File: config.mk
export PLATFORM = asap7
export DESIGN_NAME = cpu4_bus_memory
export DESIGN_NICKNAME = d
export VERILOG_FILES = /design/src/rtl/cpu4_mem_pkg.sv /design/src/rtl/cpu4_nibble_ram.sv /design/src/rtl/cpu4_bus_memory.sv
export SDC_FILE = /design/constraint.sdc
export NUM_CORES = 1
export LEC_CHECK = 0
export BUFFER_PORTS_ARGS = -buffer_cell BUFx2_ASAP7_75t_R
export CAP_MARGIN = 20
export CORE_MARGIN = 1.5
export CORE_UTILIZATION = 40
export CORNER = BC
export DETAILED_ROUTE_END_ITERATION = 12
export SLEW_MARGIN = 10
export SYNTH_ARGS = -nofsm -noshare
export SYNTH_HDL_FRONTEND = slang
export SYNTH_SLANG_ARGS = --single-unit
File: constraint.sdc
# times in ps, capacitances in fF
create_clock -name clk -period 290 [get_ports clk]
set_input_delay 58 -clock clk [delete_from_list [all_inputs] [get_ports clk]]
set_output_delay 58 -clock clk [all_outputs]
set_load 5 [all_outputs]
File: src/rtl/cpu4_mem_pkg.sv
// Shared types and constants for the 4-bit CPU bus memory responder.
package cpu4_mem_pkg;

  localparam int DEF_ADDR_W = 6;
  localparam int DEF_DATA_W = 4;

  localparam logic [7:0] WR_COUNT_MAX = 8'd255;

  typedef enum logic [1:0] {
    IDLE = 2'd0,
    LOAD = 2'd1,
    RUN  = 2'd2
  } state_t;

endpackage

File: src/rtl/cpu4_nibble_ram.sv
// Flop-array nibble store: one synchronous write port, one combinational
// read port, cleared synchronously while rst_n is low.
module cpu4_nibble_ram
  import cpu4_mem_pkg::*;
#(
  parameter int ADDR_W = DEF_ADDR_W,
  parameter int DATA_W = DEF_DATA_W
) (
  input  logic              clk,
  input  logic              rst_n,
  input  logic              i_we,
  input  logic [ADDR_W-1:0] i_waddr,
  input  logic [DATA_W-1:0] i_wdata,
  input  logic [ADDR_W-1:0] i_raddr,
  output logic [DATA_W-1:0] o_rdata
);

  localparam int DEPTH = 2 ** ADDR_W;

  logic [DATA_W-1:0] r_mem [DEPTH];

  // Clear the whole image on reset, otherwise take the single write port.
  always_ff @(posedge clk) begin
    if (!rst_n) begin
      for (int i = 0; i < DEPTH; i++) begin
        r_mem[i] <= '0;
      end
    end else if (i_we) begin
      r_mem[i_waddr] <= i_wdata;
    end
  end

  assign o_rdata = r_mem[i_raddr];

endmodule

File: src/rtl/cpu4_bus_memory.sv
// Memory-side responder for the 4-bit accumulator CPU: serves bus reads from
// a registered address, captures stores on write cycles, and accepts a full
// 64-nibble image through a valid/ready loader.
module cpu4_bus_memory
  import cpu4_mem_pkg::*;
#(
  parameter int ADDR_W = DEF_ADDR_W,
  parameter int DATA_W = DEF_DATA_W
) (
  input  logic              clk,
  input  logic              rst_n,
  input  logic [ADDR_W-1:0] bus_in,
  input  logic              bus_wr,
  output logic [DATA_W-1:0] bus_rdata,
  input  logic              ld_start,
  input  logic              ld_valid,
  input  logic [DATA_W-1:0] ld_data,
  output logic              ld_ready,
  output logic              ld_done,
  output logic [7:0]        wr_count
);

  state_t            r_state;
  state_t            w_state_nxt;
  logic [ADDR_W-1:0] r_ptr;
  logic [ADDR_W-1:0] r_addr_q;
  logic [7:0]        r_wr_count;
  logic              r_ld_done;

  logic              w_in_load;
  logic              w_bus_en;
  logic              w_load_fire;
  logic              w_load_last;
  logic              w_bus_store;
  logic              w_ram_we;
  logic [ADDR_W-1:0] w_ram_waddr;
  logic [DATA_W-1:0] w_ram_wdata;
  logic [DATA_W-1:0] w_ram_rdata;

  // Next-state and state-decoded controls; ld_ready depends on state only.
  always_comb begin
    w_state_nxt = r_state;
    w_in_load   = 1'b0;
    w_bus_en    = 1'b0;
    case (r_state)
      IDLE, RUN: begin
        w_bus_en = 1'b1;
        if (ld_start) begin
          w_state_nxt = LOAD;
        end
      end
      LOAD: begin
        w_in_load = 1'b1;
        if (w_load_last) begin
          w_state_nxt = RUN;
        end
      end
      default: w_state_nxt = IDLE;
    endcase
  end

  // A restart in LOAD wins over a simultaneous nibble, which is dropped.
  assign w_load_fire = w_in_load && ld_valid && !ld_start;
  assign w_load_last = w_load_fire && (r_ptr == '1);
  assign w_bus_store = w_bus_en && bus_wr;

  // State register.
  always_ff @(posedge clk) begin
    if (!rst_n) begin
      r_state <= IDLE;
    end else begin
      r_state <= w_state_nxt;
    end
  end

  // Loader pointer: zeroed on any ld_start, wraps to 0 after entry 63.
  always_ff @(posedge clk) begin
    if (!rst_n) begin
      r_ptr <= '0;
    end else if (ld_start) begin
      r_ptr <= '0;
    end else if (w_load_fire) begin
      r_ptr <= r_ptr + ADDR_W'(1);
    end
  end

  // Load-complete flag: cleared when a load begins, set on the final transfer.
  always_ff @(posedge clk) begin
    if (!rst_n) begin
      r_ld_done <= 1'b0;
    end else if (ld_start) begin
      r_ld_done <= 1'b0;
    end else if (w_load_last) begin
      r_ld_done <= 1'b1;
    end
  end

  // Bus address register: captured on non-write cycles, held across writes.
  always_ff @(posedge clk) begin
    if (!rst_n) begin
      r_addr_q <= '0;
    end else if (w_bus_en && !bus_wr) begin
      r_addr_q <= bus_in;
    end
  end

  // Saturating count of serviced CPU write cycles.
  always_ff @(posedge clk) begin
    if (!rst_n) begin
      r_wr_count <= '0;
    end else if (w_bus_store && (r_wr_count != WR_COUNT_MAX)) begin
      r_wr_count <= r_wr_count + 8'd1;
    end
  end

  // Write port belongs to the loader in LOAD and to the bus otherwise.
  assign w_ram_we    = w_load_fire || w_bus_store;
  assign w_ram_waddr = w_in_load ? r_ptr   : r_addr_q;
  assign w_ram_wdata = w_in_load ? ld_data : bus_in[DATA_W-1:0];

  cpu4_nibble_ram #(
    .ADDR_W (ADDR_W),
    .DATA_W (DATA_W)
  ) u_ram (
    .clk     (clk),
    .rst_n   (rst_n),
    .i_we    (w_ram_we),
    .i_waddr (w_ram_waddr),
    .i_wdata (w_ram_wdata),
    .i_raddr (r_addr_q),
    .o_rdata (w_ram_rdata)
  );

  assign bus_rdata = w_in_load ? '0 : w_ram_rdata;
  assign ld_ready  = w_in_load;
  assign ld_done   = r_ld_done;
  assign wr_count  = r_wr_count;

endmodule

# Word-level counts from Yosys, hierarchy flattened

Memories as Yosys holds them, arrays and structs flattened. A register that Yosys moved wholly into a read port is not among the register bits.
Cells that the tools add are included.

Register bits after elaboration: 23
RAM bits: 256
Input port bits: 15
Word-level logic and storage cells: 46
Memories: 1

Memory list:

| memory      | depth | width | rd ports | clocked after memory_dff | wr ports | RTL line              | source |
|---|---|---|---|---|---|---|---|
| u_ram.r_mem | 64    | 4     | 1        | 1                        | 64       | cpu4_nibble_ram.sv:20 | `logic [DATA_W-1:0] r_mem [DEPTH];` |

Add/sub/neg operators: 2
Eq/ne operators: 6
Mux-type cells: 17
Bitwise operators: 1
Reductions and logical operators: 14

Operator list:

| kind                                                | number |
|---|---|
| 2-to-1 mux 6 bit                                    | 4 |
| 2-to-1 mux 4 bit                                    | 3 |
| adder 8 x 1 -> 8 bit, second input constant         | 1 |
| != test 8 bit, second input constant                | 1 |
| 2-to-1 mux 1 bit                                    | 7 |
| adder 6 x 1 -> 6 bit, second input constant         | 1 |
| equality test 6 bit, second input constant          | 1 |
| logical AND 1 bit                                   | 6 |
| 2-to-1 mux 2 bit                                    | 2 |
| != test 2 bit, second input constant                | 2 |
| one-hot mux 2 bit (2 select lines)                  | 1 |
| OR reduction 2 bit                                  | 2 |
| OR reduction 4 bit                                  | 1 |
| equality test 2 x 1 -> 1 bit, second input constant | 1 |
| equality test 2 bit, second input constant          | 1 |
| logical NOT 1 bit                                   | 2 |
| logical NOT 2 bit                                   | 1 |
| AND reduction 2 bit                                 | 1 |
| logical OR 1 bit                                    | 1 |
| NOT 1 bit                                           | 1 |

# Longest topological paths before layout

Gate-level depths: netlist of the first run.

Depth after elaboration: 10
Gate-level depth with buffers: 10

# Modules after synthesis

Synthesis of the first run repeated with hierarchy kept, for this count alone.

Cell total of the unflattened synthesis: 1797
Area, all modules: 206.788 sq um

By module, submodules not included:

| module          | times used | cells each | area an instance (sq um) | sequential area each (sq um) |
|---|---|---|---|---|
| cpu4_nibble_ram | 1          | 1652       | 189.307                  | 74.650 |
| cpu4_bus_memory | 1          | 145        | 17.481                   | 6.707 |

# Worst setup path after synthesis of the first run

No wires, ideal clock.

Path kind: flip-flop to output port
Start point: reg with a tool-made name
End point: out bus_rdata[1]
Arrival time: 214.7 ps
Required time: 232.0 ps
Setup slack: 17.3 ps
Stages on the path, launching flop included: 9
Buffers on the path: 2
Path through: DFFHQNx1 -> BUFx2 -> BUFx2 -> NOR2x1 -> AO21x1 -> AO222x2 -> OR4x1 -> AND4x1 -> AO22x1

RTL lines:

| element       | RTL line              | source |
|---|---|---|
| end, declared | cpu4_bus_memory.sv:14 | `output logic [DATA_W-1:0] bus_rdata,` |

==> results of run 1 <==
==> critical path, stage by stage (launching register included) <==
cell	delay [ps]
DFFHQNx3	58
BUFx6f	21
BUFx12f	16
NOR2x2	6
AO21x1	18
AO222x2	30
OR4x1	30
AND4x1	18
AO22x2	23
BUFx6f	15
==> routing by layer <==
layer | share of wire (%) | GRT usage (%) | vias to the layer above
M7 | 0 | 0 | -
M6 | 0 | 0 | 0
M5 | 1.3 | 0.983 | 2
M4 | 9.8 | 2.25 | 66
M3 | 47 | 18.4 | 973
M2 | 42 | 23.9 | 9084
M1 | - | - | 6197
==> stage by stage <==
| step | TNS, ps | worst slack (ps) |
|---|---|---|
| finish | -302 | -77.6 |
| global placement | -34.4 | -9.60 |
| detailed placement | -41.1 | -11.7 |
| floorplan | 0 | 17.3 |
| CTS | -301 | -75.9 |
| global route | -329 | -83.2 |
==> area by class of cell <==
cell class | count | area share, %
inverters | 265 | 5.16
clock inverters | 3 | 0.129
repair buffers | 120 | 5.79
well taps | 168 | 2.16
clock buffers | 26 | 2.98
flip-flops and latches | 285 | 36.7
multi-input cells | 1140 | 47.1
==> how the worst max path moves through the flow <==
stage / from / endpoint / slack, ps / cells past startpoint
floorplan: flip-flop / bus_rdata[1] / 17 / 8
global placement: flip-flop / bus_rdata[1] / -10 / 9
detailed placement: flip-flop / bus_rdata[1] / -12 / 9
CTS: flip-flop / bus_rdata[0] / -76 / 9
global route: flip-flop / bus_rdata[0] / -83 / 9
finish: flip-flop / bus_rdata[0] / -78 / 9
==> state kept, by name, indices dropped and copies added (netlist names), named ones only <==
signal and flops:
r_state 2, u_ram.r_mem 256, wr_count 8, ld_done 1, r_ptr 6, r_addr_q 6
==> cells in the final DEF (no fill, tap or decap), drive strengths merged <==
| cell | instances |
|---|---|
| OR2 | 21 |
| AO221 | 5 |
| AND2 | 60 |
| AO222 | 6 |
| AND4 | 14 |
| OA211 | 93 |
| XNOR2 | 4 |
| DFFHQN | 285 |
| AO22 | 9 |
| BUF | 146 |
| OAI21 | 4 |
| OR5 | 4 |
| OA21 | 4 |
| OR3 | 40 |
| OR4 | 72 |
| AND3 | 292 |
| AO211 | 2 |
| AOI21 | 4 |
| NAND2 | 98 |
| NOR2 | 77 |
| NOR3 | 5 |
| INV | 268 |
| AO21 | 326 |
==> report_power, final <==
part | internal (mW) | switching [mW] | leakage (nW)
Clock | 0.659 | 0.550 | 6.88
Combinational | 0.178 | 0.308 | 107
Sequential | 1.50 | 0.0144 | 47.1
Total | 2.34 | 0.872 | 161
==> cell families after synthesis <==
family                 Yosys count  synth area share, %
AND/OR/NAND/NOR                683                 29.1
buffers and inverters          405                 10.5
AO/OA/AOI/OAI                  453                 20.9
flip-flops                     285                 39.2
XOR/XNOR                         4                0.303
==> what timing repair did <==
item	CTS	global route
gates cloned	0	3
setup endpoints to repair	4	4
setup buffers	1	0
pin swaps	4	8
gates resized for setup	19	11
==> results.json, run 1 <==
{
  "synth_area_leaders": "DFFHQNx1, AO21x1, AND3x1",
  "wl_m2_um": 2310,
  "initial_utilization_pct": 40.6,
  "wl_per_cell_um": 2.73,
  "hp-start": "bus_in[5]",
  "worst_clock_skew_ps": 7.33,
  "ys_ff_latch": 285,
  "row_count": 84,
  "grt_pass1_vias": 14000,
  "grt_max_degree": 131,
  "netlist.area_leader.share_pct": 39.2,
  "grtUsageTotal_pct": 9.37,
  "cts-buffers-inserted": 17,
  "antenna_cells": 0,
  "postRouteAntennaNets": 0,
  "slew_headroom_pct": 49.2,
  "syn_nets": 1845,
  "violations": "setup timing",
  "setup_viol": 4,
  "power_density_nw_per_um2": 14200,
  "cts_buffer_depth": 3,
  "power_mw": 3.21,
  "cts-htree-levels": 1,
  "cts.sinks": 285,
  "synthArstFlopShare_pct": 0,
  "grt_overflow": 0,
  "die_height_um": 26.0,
  "regToRegStartpoint": "r_state[0]",
  "stdcell_count": 2007,
  "postLayoutSetupSlackWorst_ps": -77.6,
  "cp-end-kind": "output port",
  "wl_m4_um": 536,
  "wl_m3_um": 2550,
  "tightestPinTransition_ps": 163,
  "fmax_ghz": 2.72,
  "post-route-util_pct": 43.4,
  "yosysUniqueCellTypes": 33,
  "worstSetupPathType": "flip-flop to output port",
  "crit_required_ps": 232,
  "port_buffers": 28,
  "finalNetCount": 1844,
  "synth_ff_type": "DFFHQNx1",
  "hold_viol_final": 0,
  "synth_most_common_cell": "AO21x1",
  "core-area_um2": 522,
  "drt-initial-drc-count": 530,
  "ys_warn_count": 1,
  "drv_slew": 0,
  "path_max_fanout": 7,
  "vias": 16300,
  "start_kind": "flip-flop",
  "multi_input_area_um2": 107,
  "avgViaCountPerCell": 8.13,
  "synth_area_per_cell_um2": 0.116,
  "r2r_slack_ps": 4,
  "clk_latency_ps": 68,
  "cts_tree": "built",
  "place_area_um2": 218,
  "dp_hpwl_um": 3800,
  "peakVddDrop_v": 0.00446,
  "finalInstanceArea_um2": 227,
  "synthCells": 1830,
  "drive_above_1_share_pct": 19.4,
  "cts_hold_buffers": 0,
  "cts_root_buffer": "BUFx8",
  "cts.reportedPaths.clkPinSlew_ps": 14,
  "worstHoldPathType": "input pin to flip-flop",
  "synthesis.area_um2": 212,
  "synth_top_area_cell": "DFFHQNx1",
  "p_leak_nw": 161,
  "synth.top_cells.by_count": "AO21x1, AND3x1, DFFHQNx1, INVx1, BUFx2",
  "dpl.cell_count": 1973,
  "dieArea_um2": 677,
  "holdPathStages": 2,
  "timing.hold.ws_ps": 12.6,
  "min_period_ps": 368,
  "maxCapViolCount": 0,
  "r2r_cells": 8,
  "seq_area_frac_synth_pct": 39.2,
  "fill_cells": 2566,
  "fp.dieW_um": 26.0,
  "r2r-end": "u_ram.r_mem[39][3]",
  "grt_pass1_wl_um": 8030,
  "min_period_over_period_pct": 127,
  "ioPinCount": 29,
  "status": "finished with violations",
  "seqCellArea_um2": 83.1,
  "syn2layout_area_growth_pct": 6.96,
  "finalWirelength_um": 5470,
  "cp.arrival_ps": 310,
  "gp_congestion": 0.595,
  "route.detailed.drc": 0,
  "firstDrtPassIters": 4,
  "rsz0062_at_grt": "yes"
}
Power figures use the tool's default switching activity.
==> run 2, diff against run 1 <==
--- a/config.mk
+++ b/config.mk
@@ -8,9 +8,11 @@
 export BUFFER_PORTS_ARGS = -buffer_cell BUFx2_ASAP7_75t_R
 export CAP_MARGIN = 20
 export CORE_MARGIN = 1.5
-export CORE_UTILIZATION = 40
+export CORE_UTILIZATION = 62
 export CORNER = BC
 export DETAILED_ROUTE_END_ITERATION = 12
+export PLACE_DENSITY = 0.81
+export RECOVER_POWER = 100
 export SLEW_MARGIN = 10
 export SYNTH_ARGS = -nofsm -noshare
 export SYNTH_HDL_FRONTEND = slang
==> run 2 against run 1 <==
Against the previous run: the run still ends with setup timing unresolved; clock skew decreased by 2.1 ps; critical path depth unchanged; clock power increased by 6%; maximum frequency increased by 1.1%; critical endpoint is now bus_rdata[1].
==> results.json, run 2 (same netlist as run 1, synthesis figures left out) <==
{
  "cts_tree": "built",
  "largest_reg_flops": 256,
  "drv_slew": 0,
  "finalInstanceArea_um2": 226,
  "grt_pass1_vias": 14600,
  "clk_latency_ps": 72,
  "fmax_ghz": 2.75,
  "avgViaCountPerCell": 8.37,
  "ioPinCount": 29,
  "antenna_cells": 0,
  "vias": 16700,
  "tightestPinTransition_ps": 234,
  "die_height_um": 21.5,
  "cts_root_buffer": "BUFx4",
  "wl_m4_um": 741,
  "grtUsageTotal_pct": 13.1,
  "hold_viol_final": 0,
  "drive_above_1_share_pct": 19.7,
  "finalNetCount": 1842,
  "cp_slowest_cell": "DFFHQNx3",
  "setup_viol": 26,
  "worstSetupPathType": "flip-flop to output port",
  "initial_utilization_pct": 62.5,
  "worstHoldPathType": "input pin to flip-flop",
  "grt_overflow": 0,
  "rsz0062_at_grt": "yes",
  "cp.arrival_ps": 306,
  "path_max_fanout": 13,
  "start_kind": "flip-flop",
  "power_density_nw_per_um2": 14500,
  "layout_commonest_cell": "AO21x1",
  "gp_congestion": 0.621,
  "route.detailed.drc": 0,
  "crit_required_ps": 232,
  "grt_max_degree": 135,
  "finalWirelength_um": 5210,
  "cts.reportedPaths.clkPinSlew_ps": 12,
  "min_period_ps": 364,
  "min_period_over_period_pct": 125,
  "slew_headroom_pct": 26.9,
  "cts_buffer_depth": 3,
  "peakVddDrop_v": 0.00406,
  "dp_hpwl_um": 3410,
  "cts-buffers-inserted": 35,
  "setup_tns_ps": -320,
  "p_leak_nw": 160,
  "most-common-layout-cells": "AO21x1, AND3x1, DFFHQNx1",
  "grt_pass1_wl_um": 7790,
  "postLayoutSetupSlackWorst_ps": -73.5,
  "violations": "setup timing",
  "row_count": 68,
  "hp-start": "bus_in[4]",
  "port_buffers": 28,
  "cts.sinks": 285,
  "path_cells": "BUFx12f -> BUFx12f -> BUFx6f -> OA211x2 -> AO21x1 -> OR4x1 -> AND4x1 -> AO22x2 -> BUFx6f",
  "cp-end-kind": "output port",
  "worst_clock_skew_ps": 5.26,
  "core-area_um2": 339,
  "postRouteAntennaNets": 0,
  "drt-initial-drc-count": 547,
  "regToRegStartpoint": "r_state[1]",
  "regMostFlops": "u_ram.r_mem",
  "maxCapViolCount": 0,
  "wl_m3_um": 2550,
  "dieArea_um2": 462,
  "place_area_um2": 214,
  "syn2layout_area_growth_pct": 6.65,
  "critical-path-max-stage-delay_ps": 54,
  "wl_per_cell_um": 2.62,
  "fp.dieW_um": 21.5,
  "status": "finished with violations",
  "cts-htree-levels": 2,
  "wl_m2_um": 1790,
  "firstDrtPassIters": 4
}
run 2: per-stage QoR:
step / std cells / util [%] / setup slack, ps / hold WS [ps] / total power [mW]
global placement: 1917 / 63.2 / -8.11 / 36.5 / 2.00
global route: 1989 / 66.6 / -79.7 / 3.98 / 3.33
floorplan: 1830 / - / 17.3 / 35.2 / 1.92
finish: 1989 / 66.6 / -73.5 / 8.44 / 3.28
CTS: 1986 / 66.5 / -71.3 / 5.49 / 3.26
detailed placement: 1917 / 63.2 / -8.23 / 36.5 / 2.00
run 2: worst max-delay path: cells and delay by family (launching register included):
family                 cells  cell delay (ps)
AOI/OAI and AO/OA          3               61
buffers and inverters      4               68
DFF                        1               54
and+or+nand+nor            2               45
run 2: repair_timing:
| action | CTS | global route |
|---|---|---|
| cloned | 3 | 2 |
| setup buffers | 3 | 1 |
| setup endpoints to repair | 4 | 4 |
| hold buffers | 0 | 0 |
| resized for setup | 42 | 8 |
| pin swaps | 5 | 2 |
run 2: path summary, 6_finish.rpt:
| kind | to | slack (ps) | depth (start not counted) |
|---|---|---|---|
| max | bus_rdata[1] | -74 | 9 |
| min | flip-flop | 8 | 2 |
| max reg2reg | u_ram.r_mem[31][0] | -4 | 7 |
| min reg2reg | ld_done | 37 | 1 |
run 2: routing by layer:
| metal | share of wire (%) | global-route usage [%] |
|---|---|---|
| M5 | 2.0 | 2.16 |
| M4 | 14 | 3.09 |
| M7 | 0.17 | 0.220 |
| M3 | 49 | 27.2 |
| M2 | 34 | 31.1 |
| M6 | 0.077 | 0.0674 |
run 2: cell type report:
class	instances	area, µm²
clock inverters	4	0.335
clock buffers	59	8.50
fillers	1796	113
multi-input cells	1140	107
well taps	136	3.97
repair buffers	100	11.8
flip-flops and latches	285	83.1
inverters	265	11.6
run 2: report_power, final:
part           leakage (nW)  switching (mW)  internal [mW]
logic                   106           0.302          0.172
registers              47.1          0.0151           1.51
clock network          7.31           0.559          0.723
